Note: the PDK is modified. The flow below ran on ASAP7 with modified .lib files, in which the cells' delays, pin capacitances and power were randomly rescaled. The results are therefore not those of the original ASAP7. The other PDK files (.lef, .gds, wire RC) are unchanged.

[config.mk]
export PLATFORM = asap7
export DESIGN_NAME = fifo_same_clock_fill
export DESIGN_NICKNAME = d
export VERILOG_FILES = /design/src/rtl/fifo_same_clock_fill_pkg.sv /design/src/rtl/fifo_ram_sdp.sv /design/src/rtl/fifo_same_clock_fill.sv
export SDC_FILE = /design/constraint.sdc
export NUM_CORES = 1
export LEC_CHECK = 0
export ABC_CLOCK_PERIOD_IN_PS = 540
export BC_NLDM_LIB_FILES = /design/modified/asap7sc7p5t_AO_RVT_FF_nldm_211120.lib /design/modified/asap7sc7p5t_INVBUF_RVT_FF_nldm_220122.lib /design/modified/asap7sc7p5t_OA_RVT_FF_nldm_211120.lib /design/modified/asap7sc7p5t_SIMPLE_RVT_FF_nldm_211120.lib /design/modified/asap7sc7p5t_SEQ_RVT_FF_nldm_220123.lib
export BUFFER_PORTS_ARGS = -buffer_cell BUFx2_ASAP7_75t_R
export CORE_MARGIN = 1.5
export CORE_UTILIZATION = 45
export CORNER = BC
export CTS_CLUSTER_SIZE = 12
export DETAILED_ROUTE_END_ITERATION = 10
export PLACE_DENSITY_LB_ADDON = 0.25
export SYNTH_ARGS = -nofsm -noshare
export SYNTH_HDL_FRONTEND = slang
export SYNTH_SLANG_ARGS = --single-unit
[constraint.sdc]
# times in ps, capacitances in fF
create_clock -name clk -period 540 [get_ports clk]
set_clock_uncertainty 10 [all_clocks]
set_input_delay 54 -clock clk [delete_from_list [all_inputs] [get_ports clk]]
set_output_delay 54 -clock clk [all_outputs]
set_load 1 [all_outputs]
[src/rtl/fifo_same_clock_fill_pkg.sv]
// Shared constants and helpers for the single-clock FIFO family.
package fifo_same_clock_fill_pkg;

  // Smallest depth exponent that still leaves a meaningful half/almost-full split.
  localparam int unsigned FIFO_MIN_DEPTH = 2;

  // Ceiling log2, used by instantiators to size DATA_DEPTH from an entry count.
  function automatic int unsigned clog2(input int unsigned value);
    int unsigned result;
    int unsigned v;
    result = 0;
    v      = (value > 0) ? value - 1 : 0;
    while (v > 0) begin
      result = result + 1;
      v      = v >> 1;
    end
    return result;
  endfunction

endpackage

[src/rtl/fifo_ram_sdp.sv]
// Simple dual-port storage array: synchronous write, asynchronous or registered read.
module fifo_ram_sdp #(
  parameter int unsigned DATA_WIDTH = 16,
  parameter int unsigned ADDR_WIDTH = 4,
  parameter int unsigned REG_OUT    = 0
) (
  input  logic                  clk,
  input  logic                  rst_n,
  input  logic                  we,
  input  logic [ADDR_WIDTH-1:0] waddr,
  input  logic [DATA_WIDTH-1:0] wdata,
  input  logic                  re,
  input  logic [ADDR_WIDTH-1:0] raddr,
  output logic [DATA_WIDTH-1:0] rdata
);

  logic [DATA_WIDTH-1:0] mem_q [2**ADDR_WIDTH];

  // Write port; contents are never cleared by reset.
  always_ff @(posedge clk) begin
    if (we) begin
      mem_q[waddr] <= wdata;
    end
  end

  generate
    if (REG_OUT != 0) begin : g_reg_read
      logic [DATA_WIDTH-1:0] rdata_q;

      // Registered read: captures the old word when read and write hit the same address.
      always_ff @(posedge clk) begin
        if (!rst_n) begin
          rdata_q <= '0;
        end else if (re) begin
          rdata_q <= mem_q[raddr];
        end
      end

      assign rdata = rdata_q;
    end else begin : g_async_read
      logic unused_ctrl;
      assign unused_ctrl = ^{rst_n, re};
      assign rdata       = mem_q[raddr];
    end
  endgenerate

endmodule

[src/rtl/fifo_same_clock_fill.sv]
// Single-clock FIFO with exact fill count, registered level flags and sticky error flags.
module fifo_same_clock_fill
  import fifo_same_clock_fill_pkg::*;
#(
  parameter int unsigned DATA_WIDTH   = 16,
  parameter int unsigned DATA_DEPTH   = 4,
  parameter int unsigned AFULL_MARGIN = 2,
  parameter int unsigned FWFT         = 1
) (
  input  logic                  clk,
  input  logic                  rst_n,
  input  logic                  we,
  input  logic                  re,
  input  logic [DATA_WIDTH-1:0] data_in,
  output logic [DATA_WIDTH-1:0] data_out,
  output logic                  nempty,
  output logic                  full,
  output logic                  almost_full,
  output logic                  half_empty,
  output logic [DATA_DEPTH:0]   fill,
  output logic                  over,
  output logic                  under,
  input  logic                  clr_err
);

  localparam int unsigned FILL_W   = DATA_DEPTH + 1;
  localparam int unsigned WORDS    = 2**DATA_DEPTH;
  localparam logic [DATA_DEPTH:0] FULL_LVL = FILL_W'(WORDS);
  localparam logic [DATA_DEPTH:0] AF_LVL   = FILL_W'(WORDS - AFULL_MARGIN);
  localparam logic [DATA_DEPTH:0] HALF_LVL = FILL_W'(WORDS / 2);
  localparam int unsigned REG_OUT  = (FWFT == 0) ? 1 : 0;

  logic [DATA_DEPTH-1:0] waddr_q, waddr_d;
  logic [DATA_DEPTH-1:0] raddr_q, raddr_d;
  logic [DATA_DEPTH:0]   fill_q, fill_d;
  logic                  nempty_q, full_q, afull_q, hempty_q;
  logic                  over_q, over_d, under_q, under_d;
  logic                  rd_acc, wr_acc;
  logic                  ram_we, ram_re;

  // Acceptance, pointer advance, fill arithmetic and sticky error next-state.
  always_comb begin
    rd_acc  = re & nempty_q;
    wr_acc  = we & (~full_q | rd_acc);
    waddr_d = waddr_q;
    raddr_d = raddr_q;
    fill_d  = fill_q;
    if (wr_acc) begin
      waddr_d = waddr_q + 1'b1;
    end
    if (rd_acc) begin
      raddr_d = raddr_q + 1'b1;
    end
    unique case ({wr_acc, rd_acc})
      2'b10:   fill_d = fill_q + 1'b1;
      2'b01:   fill_d = fill_q - 1'b1;
      default: fill_d = fill_q;
    endcase
    // A new error in the same cycle wins over a clear request.
    over_d  = (we & ~wr_acc) | (over_q & ~clr_err);
    under_d = (re & ~rd_acc) | (under_q & ~clr_err);
  end

  // State registers; flags are derived from next-state fill so they track fill on the same edge.
  always_ff @(posedge clk) begin
    if (!rst_n) begin
      waddr_q  <= '0;
      raddr_q  <= '0;
      fill_q   <= '0;
      nempty_q <= 1'b0;
      full_q   <= 1'b0;
      afull_q  <= 1'b0;
      hempty_q <= 1'b1;
      over_q   <= 1'b0;
      under_q  <= 1'b0;
    end else begin
      waddr_q  <= waddr_d;
      raddr_q  <= raddr_d;
      fill_q   <= fill_d;
      nempty_q <= (fill_d != '0);
      full_q   <= (fill_d == FULL_LVL);
      afull_q  <= (fill_d >= AF_LVL);
      hempty_q <= (fill_d <= HALF_LVL);
      over_q   <= over_d;
      under_q  <= under_d;
    end
  end

  assign ram_we = wr_acc & rst_n;
  assign ram_re = rd_acc;

  fifo_ram_sdp #(
    .DATA_WIDTH (DATA_WIDTH),
    .ADDR_WIDTH (DATA_DEPTH),
    .REG_OUT    (REG_OUT)
  ) u_ram (
    .clk   (clk),
    .rst_n (rst_n),
    .we    (ram_we),
    .waddr (waddr_q),
    .wdata (data_in),
    .re    (ram_re),
    .raddr (raddr_q),
    .rdata (data_out)
  );

  assign fill        = fill_q;
  assign nempty      = nempty_q;
  assign full        = full_q;
  assign almost_full = afull_q;
  assign half_empty  = hempty_q;
  assign over        = over_q;
  assign under       = under_q;

endmodule

[asap7_excerpts/config.mk]
# Some lines of asap7/config.mk
# A value set with ?= is a default, which the design's own settings replace.
export DONT_USE_CELLS          = *x1p*_ASAP7* *xp*_ASAP7*
export DONT_USE_CELLS          += SDF* ICG*
export MIN_ROUTING_LAYER       ?= M2
export MIN_CLK_ROUTING_LAYER   ?= M4
export MAX_ROUTING_LAYER       ?= M7
[asap7_excerpts/tech.lef]
# Some lines of asap7/lef/asap7_tech_1x_201209.lef
LAYER M2
  TYPE ROUTING ;
  DIRECTION HORIZONTAL ;
  WIDTH 0.018 ;
  PITCH 0.045 0.036 ;
END M2
LAYER M3
  TYPE ROUTING ;
  DIRECTION VERTICAL ;
  PITCH 0.036 ;
  WIDTH 0.018 ;
END M3
LAYER M4
  TYPE ROUTING ;
  DIRECTION HORIZONTAL ;
  PITCH 0.048 ;
  WIDTH 0.024 ;
END M4
LAYER M5
  TYPE ROUTING ;
  DIRECTION VERTICAL ;
  PITCH 0.048 ;
  WIDTH 0.024 ;
END M5
LAYER M6
  TYPE ROUTING ;
  DIRECTION HORIZONTAL ;
  PITCH 0.064 ;
  WIDTH 0.032 ;
END M6
LAYER M7
  TYPE ROUTING ;
  DIRECTION VERTICAL ;
  PITCH 0.064 ;
  WIDTH 0.032 ;
  TYPE ROUTING ;
  DIRECTION VERTICAL ;
END M7
# Some lines of asap7/lef/asap7sc7p5t_28_R_1x_220121a.lef
SITE asap7sc7p5t
  CLASS CORE ;
  SIZE 0.054 BY 0.270 ;
END asap7sc7p5t
[asap7_excerpts/setRC.tcl]
# Some lines of asap7/setRC.tcl
# kohm/um and fF/um, for estimates until the routed wires are extracted.
set_layer_rc -layer M2 -resistance 4.62311E-02 -capacitance 1.84542E-01
set_layer_rc -layer M3 -resistance 3.63251E-02 -capacitance 1.53955E-01
set_layer_rc -layer M4 -resistance 2.03083E-02 -capacitance 1.89434E-01
set_layer_rc -layer M5 -resistance 1.93005E-02 -capacitance 1.71593E-01
set_layer_rc -layer M6 -resistance 1.18619E-02 -capacitance 1.76146E-01
set_layer_rc -layer M7 -resistance 1.25311E-02 -capacitance 1.47030E-01
set_wire_rc -signal -resistance 3.23151E-02 -capacitance 1.73323E-01
set_wire_rc -clock -resistance 5.13971E-02 -capacitance 1.44549E-01
[asap7_excerpts/modified/cells.lib]
/* Modified .lib (not the original ASAP7 values) */
/* An excerpt, not the whole library; the values are the modified ones that the flow read. Cells:
   for some kinds of gate, the type with the most total area after synthesis (run 1). It also covers
   part of the worst setup path after layout (run 1). Some of that path's arcs have their delay
   table, with only the index points near the path's slews and loads. Of an arc's conditions, only
   those that set its delay on the path are kept. Further tables are examples, with their first few
   index points only. All files have the units and conditions of the first. Everything else is left
   out. */
/* /design/modified/asap7sc7p5t_AO_RVT_FF_nldm_211120.lib (modified) */
library (asap7sc7p5t_AO_RVT_FF_nldm_211120) {
  delay_model : table_lookup;
  capacitive_load_unit (1,ff);
  leakage_power_unit : "1pW";
  time_unit : "1ps";
  voltage_unit : "1V";
  input_threshold_pct_fall : 50;
  input_threshold_pct_rise : 50;
  nom_voltage : 0.77;
  output_threshold_pct_fall : 50;
  output_threshold_pct_rise : 50;
  slew_lower_threshold_pct_fall : 10;
  slew_lower_threshold_pct_rise : 10;
  slew_upper_threshold_pct_fall : 90;
  slew_upper_threshold_pct_rise : 90;
  lu_table_template (delay_template_7x7_x1) {
    variable_1 : input_net_transition;
    variable_2 : total_output_net_capacitance;
  }
  cell (AO21x1_ASAP7_75t_R) {
    area : 0.08748;
    pin (Y) {
      direction : output;
      function : "(A1 * A2) + (B)";
      max_capacitance : 46.08;
      timing () {
        related_pin : "A2";
        timing_sense : positive_unate;
        timing_type : combinational;
        cell_fall (delay_template_7x7_x1) {
          index_1 ("5, 10, 20");
          index_2 ("0.72, 1.44, 2.88");
          values ( \
            "18.6583, 21.6537, 26.8621", \
            "20.5548, 23.5388, 28.7306", \
            "24.1374, 27.1632, 32.3994" \
          );
        }
      }
    }
    pin (A1) {
      direction : input;
      capacitance : 0.527007;
    }
    pin (A2) {
      direction : input;
      capacitance : 0.539047;
    }
    pin (B) {
      direction : input;
      capacitance : 0.539294;
    }
  }
  cell (AO21x2_ASAP7_75t_R) {
    area : 0.10206;
    leakage_power () {
      value : 64.8582;
    }
    pin (Y) {
      direction : output;
      function : "(A1 * A2) + (B)";
      max_capacitance : 92.16;
    }
    pin (A1) {
      direction : input;
      capacitance : 0.52669;
    }
    pin (A2) {
      direction : input;
      capacitance : 0.540224;
    }
    pin (B) {
      direction : input;
      capacitance : 0.540439;
    }
  }
}
/* /design/modified/asap7sc7p5t_INVBUF_RVT_FF_nldm_220122.lib (modified) */
library (asap7sc7p5t_INVBUF_RVT_FF_nldm_211120) {
  lu_table_template (delay_template_7x7_x1) {
    variable_1 : input_net_transition;
    variable_2 : total_output_net_capacitance;
  }
  cell (BUFx24_ASAP7_75t_R) {
    area : 0.4374;
    pin (Y) {
      direction : output;
      function : "A";
      max_capacitance : 1474.56;
      timing () {
        related_pin : "A";
        timing_sense : positive_unate;
        timing_type : combinational;
        cell_fall (delay_template_7x7_x1) {
          index_1 ("40, 80");
          index_2 ("23.04, 46.08, 92.16");
          values ( \
            "41.3951, 46.7586, 56.2371", \
            "52.7296, 58.2972, 68.0431" \
          );
        }
      }
    }
    pin (A) {
      direction : input;
      capacitance : 3.25919;
    }
  }
  cell (BUFx2_ASAP7_75t_R) {
    area : 0.0729;
    leakage_power () {
      value : 63.4944;
    }
    pin (Y) {
      direction : output;
      function : "A";
      max_capacitance : 92.16;
      timing () {
        related_pin : "A";
        timing_sense : positive_unate;
        timing_type : combinational;
        cell_fall (delay_template_7x7_x1) {
          index_1 ("10, 20");
          index_2 ("1.44, 2.88");
          values ( \
            "19.6932, 22.5911", \
            "23.7878, 26.697" \
          );
        }
      }
    }
    pin (A) {
      direction : input;
      capacitance : 0.721303;
    }
  }
  cell (INVx1_ASAP7_75t_R) {
    area : 0.04374;
    leakage_power () {
      value : 27.0714;
    }
    pin (Y) {
      direction : output;
      function : "!A";
      max_capacitance : 46.08;
      timing () {
        related_pin : "A";
        timing_sense : negative_unate;
        timing_type : combinational;
        cell_rise (delay_template_7x7_x1) {
          index_1 ("5, 10");
          index_2 ("0.72, 1.44");
          values ( \
            "6.22915, 8.5977", \
            "8.00181, 10.6146" \
          );
        }
      }
    }
    pin (A) {
      direction : input;
      capacitance : 0.690553;
    }
  }
}
/* /design/modified/asap7sc7p5t_OA_RVT_FF_nldm_211120.lib (modified) */
library (asap7sc7p5t_OA_RVT_FF_nldm_211120) {
  lu_table_template (delay_template_7x7_x1) {
    variable_1 : input_net_transition;
    variable_2 : total_output_net_capacitance;
  }
  power_lut_template (power_template_7x7_x1) {
    variable_1 : input_transition_time;
    variable_2 : total_output_net_capacitance;
  }
  cell (OA211x2_ASAP7_75t_R) {
    area : 0.11664;
    pin (Y) {
      direction : output;
      function : "(A1 * B * C) + (A2 * B * C)";
      max_capacitance : 92.16;
      timing () {
        related_pin : "A2";
        timing_sense : positive_unate;
        timing_type : combinational;
        cell_fall (delay_template_7x7_x1) {
          index_1 ("80, 160, 320");
          index_2 ("1.44, 2.88");
          values ( \
            "38.638, 41.4244", \
            "50.202, 53.2457", \
            "67.2676, 70.6359" \
          );
        }
      }
    }
    pin (A1) {
      direction : input;
      capacitance : 0.681869;
    }
    pin (A2) {
      direction : input;
      capacitance : 0.718728;
    }
    pin (B) {
      direction : input;
      capacitance : 0.550641;
    }
    pin (C) {
      direction : input;
      capacitance : 0.563549;
    }
  }
  cell (OA21x2_ASAP7_75t_R) {
    area : 0.10206;
    leakage_power () {
      value : 73.4037;
    }
    pin (Y) {
      direction : output;
      function : "(A1 * B) + (A2 * B)";
      max_capacitance : 92.16;
      timing () {
        related_pin : "B";
        timing_sense : positive_unate;
        timing_type : combinational;
        when : "(A1 * A2)";
        cell_fall (delay_template_7x7_x1) {
          index_1 ("10, 20");
          index_2 ("1.44, 2.88");
          values ( \
            "13.4284, 15.3836", \
            "16.3331, 18.3237" \
          );
        }
      }
      internal_power () {
        related_pin : "B";
        when : "(!A1 * A2)";
        rise_power (power_template_7x7_x1) {
          index_1 ("5, 10, 20");
          index_2 ("1.44, 2.88");
          values ( \
            "0.402402, 0.421024", \
            "0.391467, 0.408854", \
            "0.382653, 0.395095" \
          );
        }
      }
    }
    pin (A1) {
      direction : input;
      capacitance : 0.77913;
    }
    pin (A2) {
      direction : input;
      capacitance : 0.817097;
    }
    pin (B) {
      direction : input;
      capacitance : 0.801764;
    }
  }
}
/* /design/modified/asap7sc7p5t_SIMPLE_RVT_FF_nldm_211120.lib (modified) */
library (asap7sc7p5t_SIMPLE_RVT_FF_nldm_250407) {
  lu_table_template (delay_template_7x7) {
    variable_1 : input_net_transition;
    variable_2 : total_output_net_capacitance;
  }
  power_lut_template (power_template_7x7) {
    variable_1 : input_transition_time;
    variable_2 : total_output_net_capacitance;
  }
  cell (AND3x1_ASAP7_75t_R) {
    area : 0.08748;
    cell_leakage_power : 54.81;
    leakage_power () {
      value : 54.81;
    }
    pin (Y) {
      direction : output;
      function : "(A * B * C)";
      max_capacitance : 46.08;
      timing () {
        related_pin : "A";
        timing_sense : positive_unate;
        timing_type : combinational;
        cell_rise (delay_template_7x7) {
          index_1 ("5, 10, 20");
          index_2 ("0.72, 1.44");
          values ( \
            "19.7223, 22.9277", \
            "21.2946, 24.4822", \
            "24.4113, 27.6156" \
          );
        }
      }
    }
    pin (A) {
      direction : input;
      capacitance : 0.646789;
    }
    pin (B) {
      direction : input;
      capacitance : 0.606323;
    }
    pin (C) {
      direction : input;
      capacitance : 0.638963;
    }
  }
  cell (FAx1_ASAP7_75t_R) {
    area : 0.20412;
    cell_leakage_power : 106.164;
    leakage_power () {
      value : 106.164;
    }
    pin (CON) {
      direction : output;
      function : "(!A * !B) + (!A * !CI) + (!B * !CI)";
      max_capacitance : 46.08;
      timing () {
        related_pin : "A";
        timing_sense : negative_unate;
        timing_type : combinational;
        cell_rise (delay_template_7x7) {
          index_1 ("5, 10");
          index_2 ("0.72, 1.44, 2.88");
          values ( \
            "13.3438, 16.9347, 24.0376", \
            "14.6304, 18.2334, 25.3573" \
          );
        }
      }
    }
    pin (SN) {
      direction : output;
      function : "(A * B * !CI) + (A * !B * CI) + (!A * B * CI) + (!A * !B * !CI)";
      max_capacitance : 46.08;
    }
    pin (A) {
      direction : input;
      capacitance : 2.16588;
    }
    pin (B) {
      direction : input;
      capacitance : 2.3765;
    }
    pin (CI) {
      direction : input;
      capacitance : 1.75037;
    }
  }
  cell (NAND2x1_ASAP7_75t_R) {
    area : 0.08748;
    cell_leakage_power : 66.4507;
    leakage_power () {
      value : 66.4507;
    }
    pin (Y) {
      direction : output;
      function : "(!A) + (!B)";
      max_capacitance : 46.08;
      timing () {
        related_pin : "A";
        timing_sense : negative_unate;
        timing_type : combinational;
        cell_rise (delay_template_7x7) {
          index_1 ("5, 10");
          index_2 ("0.72, 1.44, 2.88");
          values ( \
            "9.84877, 12.3916, 17.3346", \
            "11.9304, 14.4884, 19.465" \
          );
        }
      }
      internal_power () {
        related_pin : "B";
        rise_power (power_template_7x7) {
          index_1 ("5, 10");
          index_2 ("0.72, 1.44, 2.88");
          values ( \
            "0.448056, 0.48987, 0.528129", \
            "0.408654, 0.444932, 0.487128" \
          );
        }
      }
    }
    pin (A) {
      direction : input;
      capacitance : 1.13293;
    }
    pin (B) {
      direction : input;
      capacitance : 1.13458;
    }
  }
  cell (NOR2x1_ASAP7_75t_R) {
    area : 0.08748;
    cell_leakage_power : 32.5698;
    leakage_power () {
      value : 32.5698;
    }
    pin (Y) {
      direction : output;
      function : "(!A * !B)";
      max_capacitance : 46.08;
      timing () {
        related_pin : "A";
        timing_sense : negative_unate;
        timing_type : combinational;
        cell_rise (delay_template_7x7) {
          index_1 ("5, 10");
          index_2 ("0.72, 1.44, 2.88");
          values ( \
            "6.31528, 8.07355, 11.5125", \
            "7.44964, 9.26403, 12.7202" \
          );
        }
      }
    }
    pin (A) {
      direction : input;
      capacitance : 0.947813;
    }
    pin (B) {
      direction : input;
      capacitance : 0.960645;
    }
  }
  cell (OR3x1_ASAP7_75t_R) {
    area : 0.08748;
    cell_leakage_power : 49.5086;
    leakage_power () {
      value : 49.5086;
    }
    pin (Y) {
      direction : output;
      function : "(A) + (B) + (C)";
      max_capacitance : 46.08;
      timing () {
        related_pin : "B";
        timing_sense : positive_unate;
        timing_type : combinational;
        cell_fall (delay_template_7x7) {
          index_1 ("5, 10, 20");
          index_2 ("0.72, 1.44");
          values ( \
            "26.7115, 30.2761", \
            "28.182, 31.7373", \
            "31.24, 34.7924" \
          );
        }
      }
    }
    pin (A) {
      direction : input;
      capacitance : 0.647158;
    }
    pin (B) {
      direction : input;
      capacitance : 0.607055;
    }
    pin (C) {
      direction : input;
      capacitance : 0.639805;
    }
  }
  cell (XNOR2x2_ASAP7_75t_R) {
    area : 0.16038;
    cell_leakage_power : 148.19;
    leakage_power () {
      value : 148.19;
    }
    pin (Y) {
      direction : output;
      function : "(A * B) + (!A * !B)";
      max_capacitance : 92.16;
      timing () {
        related_pin : "A";
        timing_sense : non_unate;
        timing_type : combinational;
        cell_rise (delay_template_7x7) {
          index_1 ("5, 10, 20");
          index_2 ("1.44, 2.88");
          values ( \
            "26.5412, 29.4435", \
            "28.0201, 30.9293", \
            "30.6085, 33.514" \
          );
        }
      }
    }
    pin (A) {
      direction : input;
      capacitance : 1.27704;
    }
    pin (B) {
      direction : input;
      capacitance : 1.19692;
    }
  }
}
/* /design/modified/asap7sc7p5t_SEQ_RVT_FF_nldm_220123.lib (modified) */
library (asap7sc7p5t_SEQ_RVT_FF_nldm_220123) {
  lu_table_template (delay_template_7x7) {
    variable_1 : input_net_transition;
    variable_2 : total_output_net_capacitance;
  }
  power_lut_template (passive_power_template_7x1) {
    variable_1 : input_transition_time;
  }
  cell (DFFHQNx1_ASAP7_75t_R) {
    area : 0.2916;
    leakage_power () {
      value : 146.177;
    }
    pin (QN) {
      direction : output;
      function : "IQN";
      max_capacitance : 46.08;
    }
    pin (CLK) {
      direction : input;
      capacitance : 0.52201;
      internal_power () {
        when : "(!D * !QN)";
        fall_power (passive_power_template_7x1) {
          index_1 ("5, 10, 20");
          values ( \
            "1.24089, 1.23088, 1.22196" \
          );
        }
      }
    }
    pin (D) {
      direction : input;
      capacitance : 0.62135;
    }
    ff (IQN,IQNN) {
      clocked_on : "CLK";
      next_state : "!D";
    }
  }
  cell (DFFHQNx3_ASAP7_75t_R) {
    area : 0.32076;
    pin (QN) {
      direction : output;
      function : "IQN";
      max_capacitance : 92.16;
      timing () {
        related_pin : "CLK";
        timing_sense : non_unate;
        timing_type : rising_edge;
        cell_fall (delay_template_7x7) {
          index_1 ("5, 10, 20, 40");
          index_2 ("11.52, 23.04");
          values ( \
            "77.3376, 92.8384", \
            "79.2477, 94.7478", \
            "82.6305, 98.1082", \
            "87.4746, 102.966" \
          );
        }
      }
    }
    pin (CLK) {
      direction : input;
      capacitance : 0.522174;
    }
    pin (D) {
      direction : input;
      capacitance : 0.621641;
    }
    ff (IQN,IQNN) {
      clocked_on : "CLK";
      next_state : "!D";
    }
  }
}
(results with the modified .lib)
### The excerpt's cells in the synthesized netlist (run 1)

Instances and area
* DFFHQNx1: number 279, area 81.356 µm²
* NAND2x1: number 304, area 26.594 µm²
* OA21x2: number 195, area 19.902 µm²
* OA211x2: number 114, area 13.297 µm²
* AND3x1: number 86, area 7.523 µm²
* AO21x2: number 61, area 6.226 µm²
* INVx1: number 132, area 5.774 µm²
* OR3x1: number 57, area 4.986 µm²
* BUFx2: number 68, area 4.957 µm²
* AO21x1: number 55, area 4.811 µm²
* NOR2x1: number 20, area 1.750 µm²
* XNOR2x2: number 5, area 0.802 µm²
* FAx1: number 1, area 0.204 µm²
* types not in the excerpt (25): number 154, area 17.540 µm²
* all cells: number 1531, area 195.722 µm²

### Worst setup path after layout (run 1), arc by arc

With extracted wires. A load is pins plus wire; the timer also models wire resistance, so a delay can differ from the table's value at that load.

* path type: reg-to-output
* clock arrival at the launching flip-flop: 106.6 ps

Arc by arc
* DFFHQNx3: pins CLK to QN, edge in and out rise to fall, input wire delay 0.0 ps, input slew 16.6 ps, fanout 12, load capacitance 18.84 fF, cell delay 89.7 ps
* BUFx24: pins A to Y, edge in and out fall to fall, input wire delay 4.4 ps, input slew 67.2 ps, fanout 76, load capacitance 80.94 fF, cell delay 48.2 ps
* OA211x2: pins A2 to Y, edge in and out fall to fall, input wire delay 72.3 ps, input slew 228.7 ps, fanout 1, load capacitance 1.16 fF, cell delay 56.9 ps
* OR3x1: pins B to Y, edge in and out fall to fall, input wire delay 0.2 ps, input slew 14.9 ps, fanout 1, load capacitance 1.19 fF, cell delay 31.9 ps
* OA21x2: pins B to Y, edge in and out fall to fall, input wire delay 0.2 ps, input slew 17.7 ps, fanout 1, load capacitance 0.62 fF, cell delay 14.5 ps
* AO21x1: pins A2 to Y, edge in and out fall to fall, input wire delay 0.0 ps, input slew 9.1 ps, fanout 1, load capacitance 1.11 fF, cell delay 21.8 ps
* BUFx2: pins A to Y, edge in and out fall to fall, input wire delay 0.1 ps, input slew 14.9 ps, fanout 1, load capacitance 1.65 fF, cell delay 22.0 ps

* data arrival time: 469.2 ps
* required time: 476.0 ps
* slack: 6.8 ps

(results with the modified .lib)
==> results of run 1 <==
## flip-flops by register name, indices dropped and copies added (netlist names), named ones only
register     count
almost_full      1
fill             5
full             1
half_empty       1
nempty           1
over             1
raddr_q          4
u_ram.mem_q    256
under            1
waddr_q          4
## layout make-up
type	instances	area, um^2	area share [%]
sequential	279	81.4	39.8
clock inverter	13	0.627	0.306
multi-input combinational	981	95.7	46.7
timing repair buffer	136	10.9	5.30
inverter	136	6.07	2.96
clock buffer	34	5.73	2.80
tap	152	4.43	2.16
## timing repair
| item | CTS | global route |
|---|---|---|
| setup buffers | 0 | 1 |
| hold buffers | 67 | 1 |
| endpoints found under the hold margin | 278 | 1 |
| resized for setup | 0 | 0 |
| setup endpoints to repair | 0 | 5 |
## synth_stat cells, drive strengths merged
cell	number
AND5	4
DFFHQN	279
NOR3	2
INV	136
OR2	3
AOI22	1
OA211	114
XNOR2	5
FA	1
NOR2	20
XOR2	2
OAI21	1
AOI21	17
AO211	1
OA31	1
OR4	1
OA21	195
AND4	2
AO31	1
AO32	2
AND2	30
OR5	12
AOI221	1
AO21	116
AOI211	1
OAI22	1
OR3	57
AND3	86
NAND2	304
BUF	135
## critical path: cells and delay by family, from the launching register on
kind | cells | cell delay (ps)
AOI/OAI and AO/OA | 3 | 93
buffers and inverters | 2 | 70
DFF | 1 | 90
and+or+nand+nor | 1 | 32
## kinds of logic after synthesis
family                   share of synthesized area, %
AND/OR/NAND/NOR                                  23.7
adder cells (fa/ha/maj)                         0.104
buffers and inverters                            9.56
AO/OA/AOI/OAI                                    24.5
XOR/XNOR                                        0.574
flip-flops                                       41.6
## routing by layer
| layer | GRT usage (%) | wire (um) | part of all wire [%] |
|---|---|---|---|
| M7 | 0 | 0 | 0 |
| M6 | 0 | 0 | 0 |
| M5 | 1.57 | 109 | 2.5 |
| M4 | 1.86 | 402 | 9.3 |
| M3 | 17.8 | 2010 | 46 |
| M2 | 22.7 | 1800 | 42 |
## worst paths after layout
kind / from / to / slack (ps) / cells after the start
hold reg to reg: u_ram.mem_q[9][3]$_DFFE_PP_ / u_ram.mem_q[9][3]$_DFFE_PP_ / 45 / 2
setup / recovery: register / data_out[7] / 7 / 6
setup reg to reg: nempty$_SDFF_PN0_ / u_ram.mem_q[10][7]$_DFFE_PP_ / 166 / 6
hold / removal: data_in[0] / u_ram.mem_q[0][0]$_DFFE_PP_ / 5 / 4
## metrics by stage
step,power (mW),hold WS [ps],instances,cell area [um^2]
floorplan,2.30,42.9,1531,196
CTS,3.12,0.423,1729,205
global route,3.18,0.197,1731,205
detailed placement,2.39,43.9,1615,193
global placement,2.39,44.0,1615,193
finish,3.12,4.66,1731,205
## power by group through the flow
stage	Sequential (mW)	Clock (mW)	Combinational (mW)
2_1_floorplan	1.66	0	0.632
3_3_place_gp	1.67	0	0.714
3_5_place_dp	1.67	0	0.715
4_1_cts	1.62	0.765	0.736
5_1_grt	1.62	0.791	0.764
6_report	1.62	0.759	0.739
==> metrics.md, run 1 <==
| Metric | Value |
|---|---|
| Sw frac | `18.0%` |
| Final HPWL DP | `2380 um` |
| Post-DRT Antenna Nets | `0` |
| Core Rows | `76` |
| Area grow syn2layout | `4.63%` |
| Proportion of layout cells with a drive suffix above 1 | `37.5%` |
| Largest area contributor in the netlist | `DFFHQNx1` |
| Avg Vias per Cell | `7.73` |
| CTS tree | `done` |
| Clock Power Share | `24.4%` |
| Setup TNS | `0 ps` |
| Final nets | `1584` |
| Post-Place Worst Slack | `156 ps` |
| Root Buffer Master | `BUFx4` |
| Crit path cell chain | `BUFx24 > OA211x2 > OR3x1 > OA21x2 > AO21x1 > BUFx2` |
| FILL cells | `2080` |
| VDD IR-drop max | `5.24 mV` |
| Final core utilization | `48.0%` |
| DR vias | `13400` |
| Startpoint types | `register` |
| Max Clk Rate | `1880 MHz` |
| Die area | `569 um^2` |
| Worst skew pair latency | `108 ps` |
| H-tree depth | `1` |
| Final critical-path share of the clock period | `98.7%` |
| Synth top area cells | `DFFHQNx1 42%, NAND2x1 14%, OA21x2 10%` |
| First-pass GRT wire length | `6570 um` |
| Post-Syn Nets | `1553` |
| Die W | `23.9 um` |
| Max transition margin | `17.6%` |
| Per-cell routed wire length | `2.50 um` |
| Clock Path Buffers | `3` |
| Max-slew violations | `0` |
| Router iterations before antenna repair | `4` |
| Crit-path max FO | `76` |
| Critical path capture point type | `output port` |
| Final GP Congestion | `0.557` |
| Mapped cell area | `196 um^2` |
| Initial core utilization | `45.9%` |
| Routed Wire Length | `4330 um` |
| # setup viols final | `0` |
| Die Y | `23.9 um` |
| IO Port Bufs | `47` |
| Flop and latch count out of synthesis | `279` |
| Outcome | `complete, no violations` |
| GRT Overall Usage | `9.01%` |
| Yosys cell types | `38` |
| Vias in the first global route | `11800` |
| # IOs | `48` |
| Min-delay worst type | `primary input to register` |
| Final worst setup slack | `6.77 ps` |
| Fin crit period | `533 ps` |
| DRC viols | `0` |
| Leak | `110 nW` |
| WP data arrival | `469 ps` |
| Synth Area per Inst | `0.128 um^2` |
| Mapped Cells | `1531` |
| Worst Max-Slew Pin Slew | `264 ps` |
| Register area share after synthesis | `41.6%` |
| CTS Sinks | `279` |
| Most frequent cells in the layout | `304 x NAND2x1, 277 x DFFHQNx1, 195 x OA21x2` |
| Pwr per Cell Area | `15200 nW/um^2` |
| CTS buffer count | `28` |
| Worst path slowest cell | `DFFHQNx3` |
| Worst-path clk slew | `18 ps` |
| Share of the synthesized area in the top cell type | `41.6%` |
| WS Path Type | `register to output port` |
| Max Cap Violations | `0` |
| Crit path largest cell delay | `90 ps` |
| RSZ-0062 raised after global routing | `no` |
| Hold Fails Final Rpt | `0` |
| Logic pwr share | `23.7%` |
| Sequential share of power | `51.9%` |
| Grt ovf | `0` |
| Psw | `0.560 mW` |
| Core footprint | `427 um^2` |
| ANT cells | `0` |
| Internal power | `2.56 mW` |
| First-iteration detailed-routing DRC count | `253` |
| Largest net degree at the start of global routing | `77` |
| Commonest non-fill, non-tap cell in the layout | `NAND2x1` |
| Synthesis Warnings | `1` |
| CP required | `476 ps` |
No activity file was read; power rests on OpenSTA's default activity.
==> run 2, diff against run 1 <==
- CORE_MARGIN: 1.5 -> 2.5
- GPL_TIMING_DRIVEN: default -> 0
(results with the modified .lib)
==> run 2 against run 1 <==
  * Cell count is 6.3% higher
  * Routed wire length is 18% higher
  * Cell area is 4.7% higher
  * Core utilization is 2.3 points higher
  * Die area is 17% higher
  * Largest cell class unchanged
  * Largest power group unchanged
==> metrics.md, run 2 (same netlist as run 1, synthesis figures left out) <==
| Metric | Value |
|---|---|
| Max-slew violations | `0` |
| First-iteration detailed-routing DRC count | `338` |
| ANT cells | `0` |
| IO Port Bufs | `47` |
| Final GP Congestion | `0.599` |
| Pwr per Cell Area | `14600 nW/um^2` |
| Routed Wire Length | `5120 um` |
| Leak | `121 nW` |
| Top reg by flops | `u_ram.mem_q` |
| DR vias | `14400` |
| Die W | `25.9 um` |
| Worst-path clk slew | `19 ps` |
| Fin crit period | `475 ps` |
| Total Power | `3.13 mW` |
| Crit path cell chain | `BUFx3 > BUFx3 > BUFx3 > OA211x2 > OR3x1 > AND3x1 > AO21x1 > BUFx2` |
| Critical path capture point type | `output port` |
| Hold path start | `data_in[15]` |
| Die area | `668 um^2` |
| Most used cell, CP | `BUFx3` |
| CTS buffer count | `28` |
| GRT Overall Usage | `8.81%` |
| Avg Vias per Cell | `7.83` |
| CP required | `476 ps` |
| Die Y | `25.9 um` |
| Critical path buffer and inverter count | `4` |
| Vias in the first global route | `12400` |
| Final HPWL DP | `3610 um` |
| Largest net degree at the start of global routing | `15` |
| Root Buffer Master | `BUFx4` |
| Post-DRT Antenna Nets | `0` |
| Router iterations before antenna repair | `4` |
| R2R Path Start | `nempty$_SDFF_PN0_` |
| Proportion of layout cells with a drive suffix above 1 | `41.4%` |
| CTS Sinks | `279` |
| Area grow syn2layout | `9.57%` |
| Commonest non-fill, non-tap cell in the layout | `NAND2x1` |
| WP data arrival | `411 ps` |
| First-pass GRT wire length | `7380 um` |
| Startpoint types | `register` |
| Initial core utilization | `45.9%` |
| Reg2Reg Depth | `9` |
| Core footprint | `427 um^2` |
| R2r setup slk | `185 ps` |
| Grt ovf | `0` |
| Max Cap Violations | `0` |
| Most frequent cells in the layout | `304 x NAND2x1, 279 x DFFHQNx1, 195 x OA21x2` |
| # setup viols final | `0` |
| Max Clk Rate | `2100 MHz` |
| H-tree depth | `1` |
| Hold depth | `4` |
| RSZ-0062 raised after global routing | `no` |
| CTS tree | `done` |
| Outcome | `complete, no violations` |
| Clock Path Buffers | `3` |
| Per-cell routed wire length | `2.78 um` |
| Min-delay worst type | `primary input to register` |
| Final nets | `1695` |
| Max transition margin | `77.0%` |
| Crit-path max FO | `10` |
| Worst Max-Slew Pin Slew | `73.5 ps` |
| Final critical-path share of the clock period | `88.0%` |
| Core Rows | `76` |
| WS Path Type | `register to output port` |
| Setup TNS | `0 ps` |
| RR Endpoint | `almost_full$_SDFF_PN0_` |
| VDD IR-drop max | `5.86 mV` |
| Hold Fails Final Rpt | `0` |
| Delay-heaviest family, CP | `buffers and inverters` |
| Worst path slowest cell | `DFFHQNx1` |
| WHS Endpoint | `u_ram.mem_q[0][15]$_DFFE_PP_` |
| DRC viols | `0` |
| # IOs | `48` |
| Max reg flops | `256` |
| Post-CTS setup repair buffer count | `0` |
| Worst skew pair latency | `112 ps` |
| Crit path largest cell delay | `45 ps` |
[run 2: per-stage QoR]
stage / utilization [%] / cells / area [um^2] / setup slack (ps) / hold slack (ps)
global route: 50.3 / 1840 / 214 / 55.1 / 0.270
floorplan: - / 1531 / 196 / 200 / 42.9
finish: 50.3 / 1840 / 214 / 64.6 / 5.51
detailed placement: 47.7 / 1730 / 204 / 158 / 43.9
global placement: 47.7 / 1730 / 204 / 159 / 44.0
CTS: 50.3 / 1839 / 214 / 70.1 / 1.29
[run 2: worst max path at each step]
stage	end	cells after the start
after floorplan	almost_full$_SDFF_PN0_	10
after global placement	almost_full$_SDFF_PN0_	11
after detailed placement	almost_full$_SDFF_PN0_	11
after CTS	data_out[12]	9
after global routing	data_out[4]	9
final	data_out[0]	8
[run 2: worst min-delay path, delay by kind of cell]
family | cells | cell delay, ps
AO/OA/AOI/OAI | 1 | 27
buffers and inverters | 3 | 58
[run 2: cell type report]
type / instances / area (um^2)
flip-flops and latches: 279 / 81.4
clock inverters: 12 / 0.583
well taps: 152 / 4.43
repair buffers: 112 / 8.16
fillers: 2201 / 212
multi-input cells: 981 / 95.7
inverters: 136 / 6.05
clock buffers: 33 / 5.55
plain buffers: 135 / 12.7
[run 2: report_power, final]
group | internal (mW) | switching [mW]
Sequential | 1.55 | 0.0637
Clock | 0.465 | 0.280
Combinational | 0.531 | 0.238
Total | 2.55 | 0.582
[run 2: metal layers]
metal	GRT usage, %	up-vias	wire length (um)
M4	2.25	114	616
M7	0	-	0
M5	1.51	2	127
M6	0	0	0
M1	-	5394	-
M3	17.3	986	2360
M2	21.7	7908	2010
[run 2: timing repair]
action | in CTS | in global routing
setup endpoints to repair | 0 | 0
resized for setup | 0 | 0
hold buffers | 64 | 1
hold endpoints to repair | 109 | 1
